File: config.mk
export PLATFORM = ihp-sg13g2
export DESIGN_NAME = lcd_cmd_arbiter
export DESIGN_NICKNAME = d
export VERILOG_FILES = /design/src/rtl/lcd_cmd_arbiter.sv
export SDC_FILE = /design/constraint.sdc
export NUM_CORES = 1
export LEC_CHECK = 0
export ABC_AREA = 1
export BUFFER_PORTS_ARGS = -buffer_cell sg13g2_buf_4
export CORE_AREA = 18 18 103 106
export CTS_CLUSTER_DIAMETER = 150
export CTS_CLUSTER_SIZE = 7
export DETAILED_ROUTE_END_ITERATION = 12
export DIE_AREA = 0 0 121 124
export PLACE_DENSITY = 0.79
export SYNTH_ARGS = -nofsm -noshare
export SYNTH_HDL_FRONTEND = slang
export SYNTH_SLANG_ARGS = --single-unit
File: constraint.sdc
create_clock -name iclk -period 1.58 [get_ports iclk]
set_clock_uncertainty 0.15 [all_clocks]
set_input_delay 0.316 -clock iclk [delete_from_list [all_inputs] [get_ports iclk]]
set_output_delay 0.316 -clock iclk [all_outputs]
set_load 0.03 [all_outputs]
File: src/rtl/lcd_cmd_arbiter.sv
// ---------------------------------------------------------------------------
// lcd_cmd_arbiter
//
// Purpose:
//   Owns the single HD44780 lcd_controller. After reset it plays the fixed
//   init sequence 0x38, 0x0C, 0x01, 0x06 (rs=0). It then serves NREQ command
//   sources round-robin, one command at a time. A settle delay of DLY_CYCLES
//   follows every completed command.
//
// Ports:
//   iclk, irst_n    clock, asynchronous active-low reset
//   ireq[NREQ]      level request per source, held until its oack
//   idata[NREQ*8]   byte per source, source k on [8k+7:8k]
//   irs[NREQ]       register select per source (0=command, 1=data)
//   oack[NREQ]      one-cycle pulse: that source's command done incl. settle
//   obusy           high whenever the FSM is not in IDLE
//   oinit_done      sticky once the init sequence has completed
//   ocmd_data/rs    command byte / register select to lcd_controller
//   ocmd_start      start strobe to lcd_controller, held until icmd_done
//   icmd_done       completion pulse from lcd_controller
//   odbg_state      current FSM state, for checkers and debug
//
// Handshakes:
//   Source side: ireq[k] is a level. The byte and rs are captured on the grant
//   cycle; later changes are ignored. oack[k] pulses for one cycle once the
//   command and its settle delay are finished, and the source drops ireq[k]
//   the following cycle. Dropping ireq early never aborts a granted command.
//   Controller side: ocmd_start rises with stable ocmd_data/ocmd_rs and stays
//   high, with data held, until icmd_done is seen. icmd_done arriving while
//   no command is outstanding is ignored.
// ---------------------------------------------------------------------------
module lcd_cmd_arbiter #(
  parameter int NREQ       = 2,
  parameter int DLY_CYCLES = 262143
) (
  input  logic              iclk,
  input  logic              irst_n,
  input  logic [NREQ-1:0]   ireq,
  input  logic [NREQ*8-1:0] idata,
  input  logic [NREQ-1:0]   irs,
  output logic [NREQ-1:0]   oack,
  output logic              obusy,
  output logic              oinit_done,
  output logic [7:0]        ocmd_data,
  output logic              ocmd_rs,
  output logic              ocmd_start,
  input  logic              icmd_done,
  output logic [2:0]        odbg_state
);

  localparam int GW = (NREQ > 1) ? $clog2(NREQ) : 1;
  localparam int DW = $clog2(DLY_CYCLES + 1);
  localparam logic [DW-1:0] DLY_LAST = DW'(DLY_CYCLES - 1);

  typedef enum logic [2:0] {
    S_INIT_ISSUE = 3'd0,
    S_INIT_WAIT  = 3'd1,
    S_INIT_DLY   = 3'd2,
    S_IDLE       = 3'd3,
    S_WAIT       = 3'd4,
    S_DLY        = 3'd5,
    S_ACK        = 3'd6
  } state_t;

  function automatic logic [7:0] init_byte(input logic [1:0] idx);
    case (idx)
      2'd0:    init_byte = 8'h38;  // 8-bit bus, 2 lines, 5x8 font
      2'd1:    init_byte = 8'h0C;  // display on, cursor off
      2'd2:    init_byte = 8'h01;  // clear display
      default: init_byte = 8'h06;  // entry mode: increment, no shift
    endcase
  endfunction

  // State and datapath registers
  state_t          r_state;
  logic [1:0]      r_idx;
  logic [DW-1:0]   r_dly;
  logic [7:0]      r_data;
  logic            r_rs;
  logic            r_start;
  logic [NREQ-1:0] r_ack;
  logic            r_init_done;
  logic [GW-1:0]   r_grant;
  logic [GW-1:0]   r_last_grant;

  // Next-state values
  state_t          w_state_nxt;
  logic [1:0]      w_idx_nxt;
  logic [DW-1:0]   w_dly_nxt;
  logic [7:0]      w_data_nxt;
  logic            w_rs_nxt;
  logic            w_start_nxt;
  logic [NREQ-1:0] w_ack_nxt;
  logic            w_init_done_nxt;
  logic [GW-1:0]   w_grant_nxt;
  logic [GW-1:0]   w_last_nxt;

  // Round-robin search
  logic            w_found;
  logic [GW-1:0]   w_grant;
  logic [GW:0]     w_sum;
  logic [GW-1:0]   w_cand;

  // Candidates are visited in order last_grant+1, +2, ... (mod NREQ), so the
  // source served last always has the lowest priority next time. The sum is
  // one bit wider than an index so last_grant+NREQ cannot overflow.
  always_comb begin
    w_found = 1'b0;
    w_grant = r_last_grant;
    w_sum   = '0;
    w_cand  = '0;
    for (int i = 1; i <= NREQ; i++) begin
      w_sum = {1'b0, r_last_grant} + (GW+1)'(i);
      if (w_sum >= (GW+1)'(NREQ)) w_sum = w_sum - (GW+1)'(NREQ);
      w_cand = w_sum[GW-1:0];
      if (!w_found && ireq[w_cand]) begin
        w_found = 1'b1;
        w_grant = w_cand;
      end
    end
  end

  always_comb begin
    w_state_nxt     = r_state;
    w_idx_nxt       = r_idx;
    w_dly_nxt       = r_dly;
    w_data_nxt      = r_data;
    w_rs_nxt        = r_rs;
    w_start_nxt     = r_start;
    w_ack_nxt       = '0;
    w_init_done_nxt = r_init_done;
    w_grant_nxt     = r_grant;
    w_last_nxt      = r_last_grant;

    case (r_state)
      S_INIT_ISSUE: begin
        w_data_nxt  = init_byte(r_idx);
        w_rs_nxt    = 1'b0;
        w_start_nxt = 1'b1;
        w_state_nxt = S_INIT_WAIT;
      end
      S_INIT_WAIT: begin
        if (icmd_done) begin
          w_start_nxt = 1'b0;
          w_state_nxt = S_INIT_DLY;
        end
      end
      S_INIT_DLY: begin
        if (r_dly == DLY_LAST) begin
          w_dly_nxt = '0;
          if (r_idx == 2'd3) begin
            w_init_done_nxt = 1'b1;
            w_state_nxt     = S_IDLE;
          end else begin
            w_idx_nxt   = r_idx + 2'd1;
            w_state_nxt = S_INIT_ISSUE;
          end
        end else begin
          w_dly_nxt = r_dly + DW'(1);
        end
      end
      S_IDLE: begin
        if (w_found) begin
          w_grant_nxt = w_grant;
          w_data_nxt  = idata[{w_grant, 3'b000} +: 8];
          w_rs_nxt    = irs[w_grant];
          w_start_nxt = 1'b1;
          w_state_nxt = S_WAIT;
        end
      end
      S_WAIT: begin
        if (icmd_done) begin
          w_start_nxt = 1'b0;
          w_state_nxt = S_DLY;
        end
      end
      S_DLY: begin
        if (r_dly == DLY_LAST) begin
          w_dly_nxt          = '0;
          // oack is registered so it is high exactly while the FSM sits in ACK
          w_ack_nxt[r_grant] = 1'b1;
          w_state_nxt        = S_ACK;
        end else begin
          w_dly_nxt = r_dly + DW'(1);
        end
      end
      S_ACK: begin
        w_last_nxt  = r_grant;
        w_state_nxt = S_IDLE;
      end
      default: begin
        w_state_nxt = S_INIT_ISSUE;
      end
    endcase
  end

  always_ff @(posedge iclk or negedge irst_n) begin
    if (!irst_n) begin
      r_state      <= S_INIT_ISSUE;
      r_idx        <= '0;
      r_dly        <= '0;
      r_data       <= '0;
      r_rs         <= 1'b0;
      r_start      <= 1'b0;
      r_ack        <= '0;
      r_init_done  <= 1'b0;
      r_grant      <= '0;
      r_last_grant <= GW'(NREQ - 1);
    end else begin
      r_state      <= w_state_nxt;
      r_idx        <= w_idx_nxt;
      r_dly        <= w_dly_nxt;
      r_data       <= w_data_nxt;
      r_rs         <= w_rs_nxt;
      r_start      <= w_start_nxt;
      r_ack        <= w_ack_nxt;
      r_init_done  <= w_init_done_nxt;
      r_grant      <= w_grant_nxt;
      r_last_grant <= w_last_nxt;
    end
  end

  assign oack       = r_ack;
  assign oinit_done = r_init_done;
  assign ocmd_data  = r_data;
  assign ocmd_rs    = r_rs;
  assign ocmd_start = r_start;
  assign odbg_state = r_state;
  // The reset state is INIT_ISSUE, not IDLE, so busy is masked while reset is
  // held to keep every output low during reset.
  assign obusy      = irst_n & (r_state != S_IDLE);

endmodule

== Word level (Yosys, flattened, before mapping) ==
Index checks and enable logic that the tools add are counted.

* Output and inout bits: 17
* Flip-flop bits (word level): 38
* Logic and storage cells: 90
* Bits of input ports: 23

* Mux-type cells: 32
* Shift operators: 1
* Reductions and logical operators: 15
* Magnitude comparators: 7
* Eq/ne operators: 17
* Bitwise gates (word level): 2
* Add/subtract/negate cells: 6

{| class="wikitable"
|+ Operator list
! cell !! count
|-
| case mux 3 bit (7 select lines) || 1
|-
| adder 18 x 1 -> 18 bit, second input constant || 1
|-
| == test 18 bit, second input constant || 1
|-
| two-way mux 18 bit || 1
|-
| case mux 6 bit (3 select lines) || 1
|-
| two-way mux 1 bit || 16
|-
| case mux 8 bit (2 select lines) || 1
|-
| variable part select 16 x 5 -> 8 bit || 1
|-
| two-way mux 3 bit || 5
|-
| inequality test 2 bit, second input constant || 5
|-
| == test 3 bit, second input constant || 3
|-
| AND reduction 3 bit || 3
|-
| < comparator 1 x 2 -> 1 bit, second input constant || 4
|-
| two-way mux 8 bit || 1
|-
| == test 3 x 2 -> 1 bit, second input constant || 2
|-
| two-way mux 2 bit || 3
|-
| AND reduction 5 bit || 1
|-
| == test 2 bit, second input constant || 2
|-
| greater-or-equal comparator 2 bit, second input constant || 2
|-
| AND reduction 2 bit || 2
|-
| OR reduction 2 bit || 2
|-
| == test 3 x 1 -> 1 bit, second input constant || 1
|-
| zero test 3 bit || 1
|-
| inequality test 3 x 2 -> 1 bit, second input constant || 1
|-
| other kinds (17) || 19
|}

== Longest topological paths before layout ==
Gate-level depths: netlist of run 1.

* Depth in word-level cells: 13
* Depth in mapped cells: 9

== Worst setup path after synthesis of run 1 ==
OpenSTA, ideal clock, no wires.

* Kind: reg-to-reg
* Start: reg r_state[0], in the netlist odbg_state[0]
* End: reg r_dly[16]
* Setup time: 0.128 ns
* Arrival time: 0.968 ns
* Path slack: 0.334 ns
* Path buffers: 1
* Stages on the path, launching flop included: 10
* Path through: dfrbpq_1 > inv_4 > nor2_1 > nand2_1 > nand2_2 > inv_4 > nor2_2 > buf_4 > nand3_1 > o21ai_1

* Word-level cells in the longest chain between the ends: 2

{| class="wikitable"
|+ RTL lines
! element !! line !! text
|-
| start, declared || 75 || <nowiki>state_t r_state;</nowiki>
|-
| start signal, assigned || 210 || <nowiki>r_state <= w_state_nxt;</nowiki>
|-
| == test 3 bit / == test 3 x 2 -> 1 bit (equally long branches) || 135 || <nowiki>case (r_state)</nowiki>
|-
| OR reduction 2 bit (no source line) * || -- ||
|-
| end signal, assigned || 212 || <nowiki>r_dly <= w_dly_nxt;</nowiki>
|-
| end, declared || 77 || <nowiki>logic [DW-1:0] r_dly;</nowiki>
|}

Every way passes the cells marked *; elsewhere a longest branch is shown, timed or not.
A chain may end at the register's enable or synchronous reset.

== Worst setup path in the final report of run 1 ==
* Start: reg r_state[0], in the netlist odbg_state[0]
* End: reg r_dly[8]

Same word-level chain as after synthesis.

==> impl_results.rst, run 1 <==
.. list-table::
   :header-rows: 1

   * - Metric
     - Value
   * - Shortest period the worst path allows
     - 1.43 ns
   * - Max Fclk
     - 0.698 GHz
   * - Biggest fanout along the worst timing path
     - 8
   * - Starting density of the core
     - 52.6%
   * - Flip-flop cell with the highest count after synthesis
     - dfrbpq_1
   * - Iter 0 DRT Violations
     - roughly 110
   * - Number of vias per cell after detailed routing
     - 5.62
   * - Total congestion overflow after global routing
     - 0
   * - Total of fill cells in the finished design
     - 407
   * - Worst EP arrival
     - 1.37 ns
   * - Cell types occupying the most area after synthesis
     - dfrbpq_1, nand2_1, nand3_1
   * - Final routed wire length divided by cell count
     - between 20 and 25 um
   * - Fraction of layout cells with a size suffix above 1
     - 20.0%
   * - Routed vias
     - between 1500 and 2000
   * - Unrepaired setup endpoints after global routing
     - false
   * - Most common cell after layout, fill and taps aside
     - nand2_1
   * - Pins over their fanout limit
     - 0
   * - Post-route clock period utilization
     - 90.6%
   * - Die span in y
     - 124 um
   * - Clock tree buffer depth
     - 2
   * - Min-Delay Path Class
     - register to register
   * - Relative slew slack
     - 90.9%
   * - Number of cells after detailed placement
     - 330
   * - Hold bufs inserted after CTS
     - 0
   * - Area overhead of the layout relative to synthesis
     - 20.5%
   * - Wire length of the first global-routing pass
     - 11300 um
   * - Avg Synthesized Cell Area
     - between 10 and 15 um2
   * - Clock root buffer master
     - buf_4
   * - Worst slew pin tran
     - 0.229 ns
   * - Synth Net Count
     - just over 300
   * - Overall Global Routing Usage
     - 6.78%
   * - Maximum vdd ir drop
     - around 7 mV
   * - Clock-pin slew on the worst setup and hold paths
     - 0.04 ns
   * - Endpoint class of the critical path
     - register
   * - Biggest area consumer among synthesized cells
     - dfrbpq_1
   * - DRC violation count after routing
     - 0
   * - Ant. Diodes
     - 0
   * - Run status
     - finished clean
   * - Pre-Repair DR Iteration Count
     - 4
   * - Via count of the first global-routing pass
     - 1917
   * - Final hold violation count
     - 0
   * - Startpoint class of the critical path
     - register
   * - Total core area
     - 7340 um2
   * - Yosys top cell area share
     - 48.2%
   * - Number of pins with negative max-slew slack in the final report
     - 0
   * - Total number of tap cells
     - 0
   * - Clock tree from TritonCTS
     - built
   * - I/O Pins
     - 40
   * - Commonest cells after routing, fill and taps aside
     - nand2_1, buf_4, inv_1
   * - Leakage power total
     - 189 nW
   * - Combined area of all synthesized cells
     - 3860 um2
   * - Required time at the worst-slack endpoint
     - 1.52 ns
   * - Number of buffers inserted during clock tree synthesis
     - 9
   * - CTS H-Tree Depth
     - 3
   * - Horizontal die dimension
     - between 100 and 150 um
   * - Maximum number of pins on one net before global-route repair
     - 9
   * - Placement Rows
     - 23
   * - Number of different library cells in the post-synthesis netlist
     - 25
   * - Die ar.
     - 15000 um2
   * - Post-DP HPWL
     - 5690 um
   * - Sum of negative setup slack
     - 0 ns
   * - PortBufs
     - 39
   * - Final net count
     - around 370
   * - CP Class
     - register to register
   * - P per Cell Area
     - 700 nW/um2
   * - Seq cells post-synth
     - 38
   * - Final Wtd Congestion
     - 0.447
   * - Final setup violating endpoints
     - 0
   * - Non-Filler Instances
     - 345
   * - Max_cap viols
     - 0
   * - Gate count of the mapped netlist
     - 282
   * - Antenna violation net count after detailed routing
     - 0
   * - Number of warnings printed during yosys synthesis
     - 1
   * - Insertion delay of the later-clocked pin in the worst-skew pair
     - 0.23 ns
   * - Portion of the post-synthesis area used by sequential elements
     - 48.2%
   * - Wirelength, routed
     - 7030 um
   * - # clock sinks
     - 38
   * - Number of antenna violations at the first check in global routing
     - 0
cell type report:
class	count	area, um2	area share (%)
Timing Repair Buffer	56	691	14.8
Clock buffer	9	131	2.81
Clock inverter	2	10.9	0.234
Sequential cell	38	1860	40.0
Inverter	43	254	5.46
Multi-Input combinational cell	197	1710	36.7
cells in the mapped netlist, types with 2 or more instances:
library cell,count
a21o_1,2
a21oi_1,12
a22oi_1,4
buf_2,3
dfrbpq_1,38
inv_1,38
inv_2,2
inv_4,3
nand2_1,68
nand2_2,6
nand2b_1,8
nand3_1,28
nand3b_1,3
nor2_1,22
nor2_2,5
nor3_1,3
nor3_2,2
o21ai_1,27
xnor2_1,2
cell families after synthesis:
kind of cell	synth area share [%]
compound gates	10.9
xor+xnor	0.751
buf+inv	7.65
flops	48.2
simple gates	32.5
power by group:
part | total, mW | switching (mW) | internal (mW)
sequential | 1.75 | 0.119 | 1.63
combinational | 1.08 | 0.668 | 0.411
clock | 0.430 | 0.217 | 0.212
path summary, 6_finish.rpt:
kind | slack (ns) | from | endpoint | depth (start not counted)
max in group asynchronous | 0.64 | irst_n | r_last_grant | 3
worst max register to register | 0.15 | odbg_state[0] | r_dly[8] | 9
worst max-delay path | 0.15 | odbg_state[0] | r_dly[8] | 9
min in group asynchronous | 0.16 | irst_n | r_dly[11] | 1
worst min-delay path | 0.12 | r_grant | oack[0] | 1
worst min register to register | 0.12 | r_grant | oack[0] | 1
metrics by stage:
| step | hold slack [ns] | cell area (um2) | total power, mW | setup WS, ns | util [%] |
|---|---|---|---|---|---|
| finish | 0.125 | 4660 | 3.26 | 0.148 | 63.4 |
| global route | 0.134 | 4660 | 3.44 | 0.0140 | 63.4 |
| CTS | 0.130 | 4630 | 3.26 | 0.126 | 63.0 |
| detailed placement | 0.119 | 4490 | 2.84 | 0.150 | 61.1 |
| global placement | 0.123 | 4490 | 2.81 | 0.171 | 61.1 |
| floorplan | 0.0957 | 3860 | 2.44 | 0.334 | - |
flip-flops by register name, summed over array words and instances, names as in the netlist, 2 cells and up:
| name | flops |
|---|---|
| r_dly | 18 |
| ocmd_data | 8 |
| oack | 2 |
| odbg_state | 3 |
| r_idx | 2 |
critical path: stages (launching register included):
cell	delay, ns
dfrbpq_1	0.27
inv_4	0.05
nor2_1	0.11
nand2_1	0.11
nand2_2	0.12
inv_4	0.04
nor2_2	0.14
buf_2	0.16
nand3_1	0.08
o21ai_1	0.05
what timing repair did:
| item | in CTS | in global routing |
|---|---|---|
| setup endpoints to repair | 0 | 4 |
| setup buffers | 0 | 4 |
| endpoints found under the hold margin | 0 | 0 |
| resized for setup | 0 | 0 |
per-layer routing:
metal   share of wire (%)  GRT usage, %  routed length [um]  vias up
Metal4                2.5             0                 176        0
Metal3                 45          11.0                3150       32
Metal2                 53          16.6                3700      853
Metal1                  -             -                   -     1055
Metal5                  0             0                   0        -
Note: power is estimated with default switching activity, not from simulation.
==> inputs of run 2 (changes only) <==
--- a/config.mk
+++ b/config.mk
@@ -8,6 +8,7 @@
 export ABC_AREA = 1
 export BUFFER_PORTS_ARGS = -buffer_cell sg13g2_buf_4
 export CORE_AREA = 18 18 103 106
+export CTS_BUF_LIST = sg13g2_buf_16
 export CTS_CLUSTER_DIAMETER = 150
 export CTS_CLUSTER_SIZE = 7
 export DETAILED_ROUTE_END_ITERATION = 12
==> run 2 against run 1 <==
  * Hold slack better by 0.0017 ns
  * Clock power rose to 2.7 times the previous value
  * Final cell count stayed put
  * Wire length is 3.7% higher
  * Combinational power hardly changed
  * Power grew 22%
==> impl_results.rst, run 2 (synthesis results as in run 1) <==
.. list-table::
   :header-rows: 1

   * - Metric
     - Value
   * - Pins over their fanout limit
     - 0
   * - Final setup violating endpoints
     - 0
   * - Antenna violation net count after detailed routing
     - 0
   * - Area overhead of the layout relative to synthesis
     - 27.7%
   * - Final Wtd Congestion
     - 0.447
   * - GR Metal2 Demand/Resource
     - 16.9%
   * - Min-Delay Path Class
     - register to register
   * - DRC violation count after routing
     - 0
   * - Via count of the first global-routing pass
     - between 1500 and 2000
   * - Unrepaired setup endpoints after global routing
     - false
   * - Most Crowded Layer GR
     - Metal2
   * - Die ar.
     - between 15000 and 20000 um2
   * - Pre-Repair DR Iteration Count
     - 4
   * - Required time at the worst-slack endpoint
     - 1.45 ns
   * - Fin area
     - about 5000 um2
   * - Length of routed Metal4 wiring
     - around 310 um
   * - PortBufs
     - 39
   * - R2R Setup Slk
     - 0.16 ns
   * - Max_cap viols
     - 0
   * - Most common cell after layout, fill and taps aside
     - nand2_1
   * - Leakage power total
     - 185 nW
   * - Total core area
     - 7340 um2
   * - Ant. Diodes
     - 0
   * - Iter 0 DRT Violations
     - about 120
   * - Maximum number of pins on one net before global-route repair
     - 9
   * - Top reg by flops
     - r_dly
   * - Endpoint class of the critical path
     - register
   * - Wire length of the first global-routing pass
     - roughly 12000 um
   * - Beginning of the worst register-to-register path
     - odbg_state[1]
   * - Maximum vdd ir drop
     - 6.71 mV
   * - Final hold violation count
     - 0
   * - Final net count
     - 368
   * - CTS H-Tree Depth
     - 3
   * - Post-DP HPWL
     - 5690 um
   * - Run status
     - finished clean
   * - # clock sinks
     - 38
   * - Commonest cells after routing, fill and taps aside
     - nand2_1, inv_1, buf_4
   * - Wirelength, routed
     - 7290 um
   * - Placement Rows
     - 23
   * - Number of pins with negative max-slew slack in the final report
     - 0
   * - Clock-pin slew on the worst setup and hold paths
     - ~0.02 ns
   * - CP Class
     - register to register
   * - Grt Metal4 use
     - 0.337%
   * - Post-route clock period utilization
     - ~90%
   * - Overall Global Routing Usage
     - 7.04%
   * - Die span in y
     - 124 um
   * - Number of flip-flops in the largest register
     - 18
   * - Minimum hold slack
     - 0.127 ns
   * - Number of buffers inserted during clock tree synthesis
     - 9
   * - Biggest fanout along the worst timing path
     - 8
   * - Clock tree buffer depth
     - 2
   * - Relative slew slack
     - 90.5%
   * - Standard cell area after detailed placement
     - between 4000 and 5000 um2
   * - Clock tree from TritonCTS
     - built
   * - Clock root buffer master
     - buf_16
   * - Sum of negative setup slack
     - 0 ns
   * - Starting density of the core
     - 52.6%
   * - Hold bufs inserted after CTS
     - 0
   * - Shortest period the worst path allows
     - 1.42 ns
   * - Routed vias
     - around 2000
   * - R2r worst-path depth
     - 9
   * - Startpoint class of the critical path
     - register
   * - Insertion delay of the later-clocked pin in the worst-skew pair
     - about 0.16 ns
   * - Final routed wire length divided by cell count
     - 21.1 um
   * - Worst EP arrival
     - 1.30 ns
   * - Total congestion overflow after global routing
     - 0
   * - Number of antenna violations at the first check in global routing
     - 0
   * - Detailed-routing wirelength on Metal2
     - around 3800 um
   * - I/O Pins
     - 40
   * - Horizontal die dimension
     - 121 um
   * - Total number of tap cells
     - 0
   * - Fraction of Metal3 tracks used by global routing
     - between 10% and 20%
   * - Max Fclk
     - approximately 0.7 GHz
   * - P per Cell Area
     - between 800 and 900 nW/um2
   * - Capture point of the critical path
     - r_dly[8]
   * - Sum of Metal3 wire segment lengths after detailed routing
     - 3180 um
   * - Worst setup path start
     - odbg_state[1]
   * - Fraction of layout cells with a size suffix above 1
     - 20.3%
   * - Destination of the worst register-to-register timing path
     - r_dly[8]
   * - Worst slew pin tran
     - around 0.24 ns
   * - Total of fill cells in the finished design
     - 369
   * - Number of vias per cell after detailed routing
     - 5.74
[run 2: cell types whose count changed in the layout (fill, tap and decap cells not counted)]
| cell | change |
|---|---|
| buf_16 | +9 |
| buf_4 | -9 |
| dfrbpq_1 | -1 |
| dfrbpq_2 | +1 |
[run 2: area by class of cell]
type	count	area [um2]	area share, %
sequential	38	1860	37.8
timing repair buffer	56	691	14.0
multi-input combinational	197	1710	34.6
clock inverter	2	10.9	0.221
inverter	43	254	5.15
clock buffer	9	408	8.27
[run 2: per-layer routing]
layer	part of all wire, %	vias to the layer above
Metal1	-	1062
Metal2	52	869
Metal3	44	48
Metal4	4.3	0
Metal5	0	-
[run 2: how the worst min path moves through the flow]
stage	startpoint	to	slack (ns)	depth (start not counted)
after floorplan	r_grant	oack[0]	0.1	1
after global placement	r_grant	oack[0]	0.12	1
after detailed placement	r_grant	oack[0]	0.12	1
after CTS	r_grant	oack[0]	0.13	1
after global routing	r_grant	oack[0]	0.16	1
final	r_grant	oack[0]	0.13	1
[run 2: metrics by stage]
stage / std cells / utilization [%] / power, mW / setup slack [ns]
floorplan: 282 / - / 2.44 / 0.334
global route: 345 / 67.2 / 4.19 / 0.00367
global placement: 330 / 61.1 / 2.81 / 0.171
finish: 345 / 67.2 / 3.99 / 0.156
detailed placement: 330 / 61.1 / 2.84 / 0.150
CTS: 341 / 66.8 / 4.00 / 0.109
[run 2: report_power, final]
group | total (mW) | internal (mW) | switching [mW]
clock | 1.14 | 0.829 | 0.314
combinational | 1.08 | 0.411 | 0.671
sequential | 1.76 | 1.64 | 0.121
total | 3.99 | 2.88 | 1.11
[run 2: critical path: stages (launching register included)]
cell      delay, ns
dfrbpq_1       0.26
inv_4          0.06
nor2_2         0.09
nand2_1        0.12
nand2_2        0.13
inv_4          0.04
nor2_2         0.14
buf_2          0.16
nand3_1        0.08
o21ai_1        0.05
[run 2: timing repair]
item                       CTS  global route
resized for setup            0             1
setup endpoints to repair    0             5
setup buffers                0             4
==> inputs of run 3 (changes only) <==
--- a/config.mk
+++ b/config.mk
@@ -10,10 +10,10 @@
 export CORE_AREA = 18 18 103 106
 export CTS_BUF_LIST = sg13g2_buf_16
 export CTS_CLUSTER_DIAMETER = 150
-export CTS_CLUSTER_SIZE = 7
 export DETAILED_ROUTE_END_ITERATION = 12
 export DIE_AREA = 0 0 121 124
-export PLACE_DENSITY = 0.79
+export PLACE_DENSITY = 0.85
+export SETUP_SLACK_MARGIN = 0.4
 export SYNTH_ARGS = -nofsm -noshare
 export SYNTH_HDL_FRONTEND = slang
 export SYNTH_SLANG_ARGS = --single-unit
==> run 3 against run 2 <==
  * First-iteration DRC count increased by 42%
  * Critical path depth decreased by 1
  * Global-route usage increased by 1.1 points
  * Non-clock buffer count increased by 56
  * Clock power about the same
  * Critical path type unchanged
  * Wire length increased by 28%
  * Largest cell class unchanged
  * Combinational power increased by 48%
==> impl_results.rst, run 3 (synthesis results as in run 1) <==
.. list-table::
   :header-rows: 1

   * - Metric
     - Value
   * - Run status
     - finished clean
   * - Pre-Repair DR Iteration Count
     - 4
   * - Switching Power
     - 1.35 mW
   * - Final setup margin
     - 0.263 ns
   * - Die span in y
     - about 120 um
   * - CP Class
     - register to register
   * - Non-Filler Instances
     - 406
   * - Cell with the largest stage delay on the worst path
     - dfrbpq_2
   * - Sum of negative setup slack
     - 0 ns
   * - Number of vias per cell after detailed routing
     - between 5 and 6
   * - Number of flip-flops in the largest register
     - 18
   * - Max stage delay on crit path
     - 0.20 ns
   * - Placement Rows
     - 23
   * - Standard cell area after detailed placement
     - 4500 um2
   * - Die ar.
     - 15000 um2
   * - Number of cells after detailed placement
     - 331
   * - Endpoint class of the critical path
     - register
   * - Antenna violation net count after detailed routing
     - 0
   * - Ant. Diodes
     - 0
   * - Total core area
     - around 7300 um2
   * - Clock root buffer master
     - buf_16
   * - Clock tree from TritonCTS
     - built
   * - Clock-pin slew on the worst setup and hold paths
     - 0.02 ns
   * - Shortest period the worst path allows
     - approximately 1.3 ns
   * - Final Wtd Congestion
     - 0.447
   * - Share of power burned in registers
     - 38.9%
   * - Clock tree buffer depth
     - 2
   * - Required time at the worst-slack endpoint
     - 1.45 ns
   * - Pint
     - approximately 3.2 mW
   * - Total number of tap cells
     - 0
   * - Maximum number of pins on one net before global-route repair
     - 9
   * - Most common cell after layout, fill and taps aside
     - buf_1
   * - Max_cap viols
     - 0
   * - Post-route clock period utilization
     - 83.3%
   * - Post-DP HPWL
     - 5760 um
   * - Minimum hold slack
     - approximately 0.12 ns
   * - I/O Pins
     - 40
   * - Fraction of layout cells with a size suffix above 1
     - 33.5%
   * - Top reg by flops
     - r_dly
   * - Number of antenna violations at the first check in global routing
     - 0
   * - # clock sinks
     - 38
   * - Via count of the first global-routing pass
     - 2252
   * - Maximum vdd ir drop
     - around 5 mV
   * - Pins over their fanout limit
     - 0
   * - Final net count
     - approximately 420
   * - Fin area
     - 5660 um2
   * - Commonest cells after routing, fill and taps aside
     - buf_1, nand2_1, inv_1
   * - Total of fill cells in the finished design
     - 313
   * - Final routed wire length divided by cell count
     - around 23 um
   * - Total congestion overflow after global routing
     - 0
   * - Min-Delay Path Class
     - register to register
   * - Leakage power total
     - 155 nW
   * - P per Cell Area
     - 802 nW/um2
   * - Insertion delay of the later-clocked pin in the worst-skew pair
     - 0.16 ns
   * - PortBufs
     - 39
   * - Wirelength, routed
     - 9370 um
   * - Number of buffers inserted during clock tree synthesis
     - 9
   * - Iter 0 DRT Violations
     - 165
   * - Worst EP arrival
     - roughly 1.2 ns
   * - Overall Global Routing Usage
     - 8.17%
   * - Unrepaired setup endpoints after global routing
     - true
   * - Number of pins with negative max-slew slack in the final report
     - 0
   * - Area taken by multi-input logic gates
     - between 1500 and 2000 um2
   * - Horizontal die dimension
     - approximately 120 um
   * - DRC violation count after routing
     - 0
   * - Seq. cell area
     - 1890 um2
   * - Final hold violation count
     - 0
   * - Starting density of the core
     - 52.6%
   * - Biggest fanout along the worst timing path
     - 8
   * - Final setup violating endpoints
     - 0
   * - Combinational group share of total power
     - 35.2%
   * - Wire length of the first global-routing pass
     - 13800 um
   * - Clock network power share
     - roughly a quarter
   * - CTS H-Tree Depth
     - 3
   * - Relative slew slack
     - between 90 and 100%
   * - Startpoint class of the critical path
     - register
   * - Routed vias
     - 2416
   * - Hold bufs inserted after CTS
     - 0
   * - Max Fclk
     - 0.759 GHz
   * - Worst slew pin tran
     - 0.237 ns
   * - Post-Place Worst Slack
     - roughly 0.17 ns
   * - Area overhead of the layout relative to synthesis
     - 46.6%
   * - Net Sw Frac
     - 29.7%
   * - Critical path cell sequence
     - inv_4 > nor3_2 > buf_2 > nand3_1 > nand2_2 > buf_8 > nand2_1 > o21ai_1
[run 3: cell count changes in the layout (fill, tap and decap cells not counted), sizes merged]
cell,previous run,this run
buf,65,121
inv,45,50
[run 3: metal layers]
| layer | routed length [um] | GRT usage, % | vias to the layer above |
|---|---|---|---|
| Metal2 | 4870 | 21.8 | 1111 |
| Metal3 | 3630 | 11.6 | 123 |
| Metal4 | 823 | 0.337 | 6 |
| Metal5 | 50 | 0 | - |
| Metal1 | - | - | 1176 |
[run 3: final cells by class]
class	count	area share, %
clock inverter	7	0.673
sequential	38	33.3
clock buffer	9	7.21
timing repair buffer	112	21.4
inverter	43	4.58
multi-input combinational	197	32.8
[run 3: worst paths after layout]
check	start	slack [ns]	cells after the start	endpoint
hold / removal	r_grant	0.12	1	oack[0]
setup / recovery	odbg_state[1]	0.26	8	ocmd_data[7]
hold reg to reg	r_grant	0.12	1	oack[0]
setup reg to reg	odbg_state[1]	0.26	8	ocmd_data[7]
min in group asynchronous	irst_n	0.21	1	r_grant
max in group asynchronous	irst_n	0.66	3	odbg_state[1]
[run 3: power by group through the flow]
stage               logic [mW]  clock network (mW)  registers (mW)
floorplan                0.556                   0            1.89
global placement          1.05                   0            1.76
detailed placement        1.08                   0            1.77
CTS                       1.30                1.18            1.76
global route              1.73                1.22            1.79
finish                    1.60                1.17            1.77
[run 3: critical path: cells and delay by family (launching register included)]
| family | cells | cell delay, ns |
|---|---|---|
| simple gates | 4 | 0.50 |
| flops | 1 | 0.20 |
| buf+inv | 3 | 0.28 |
| compound gates | 1 | 0.05 |
[run 3: stage by stage]
| stage | power, mW | util, % |
|---|---|---|
| after floorplan | 2.44 | - |
| after global routing | 4.74 | 77.1 |
| after CTS | 4.24 | 72.5 |
| after detailed placement | 2.86 | 61.2 |
| final | 4.54 | 77.1 |
| after global placement | 2.81 | 61.2 |
[run 3: what timing repair did]
action	in CTS	in global routing
endpoints found under the setup margin	33	37
setup buffers	37	22
pin swaps	13	21
resized for setup	26	45
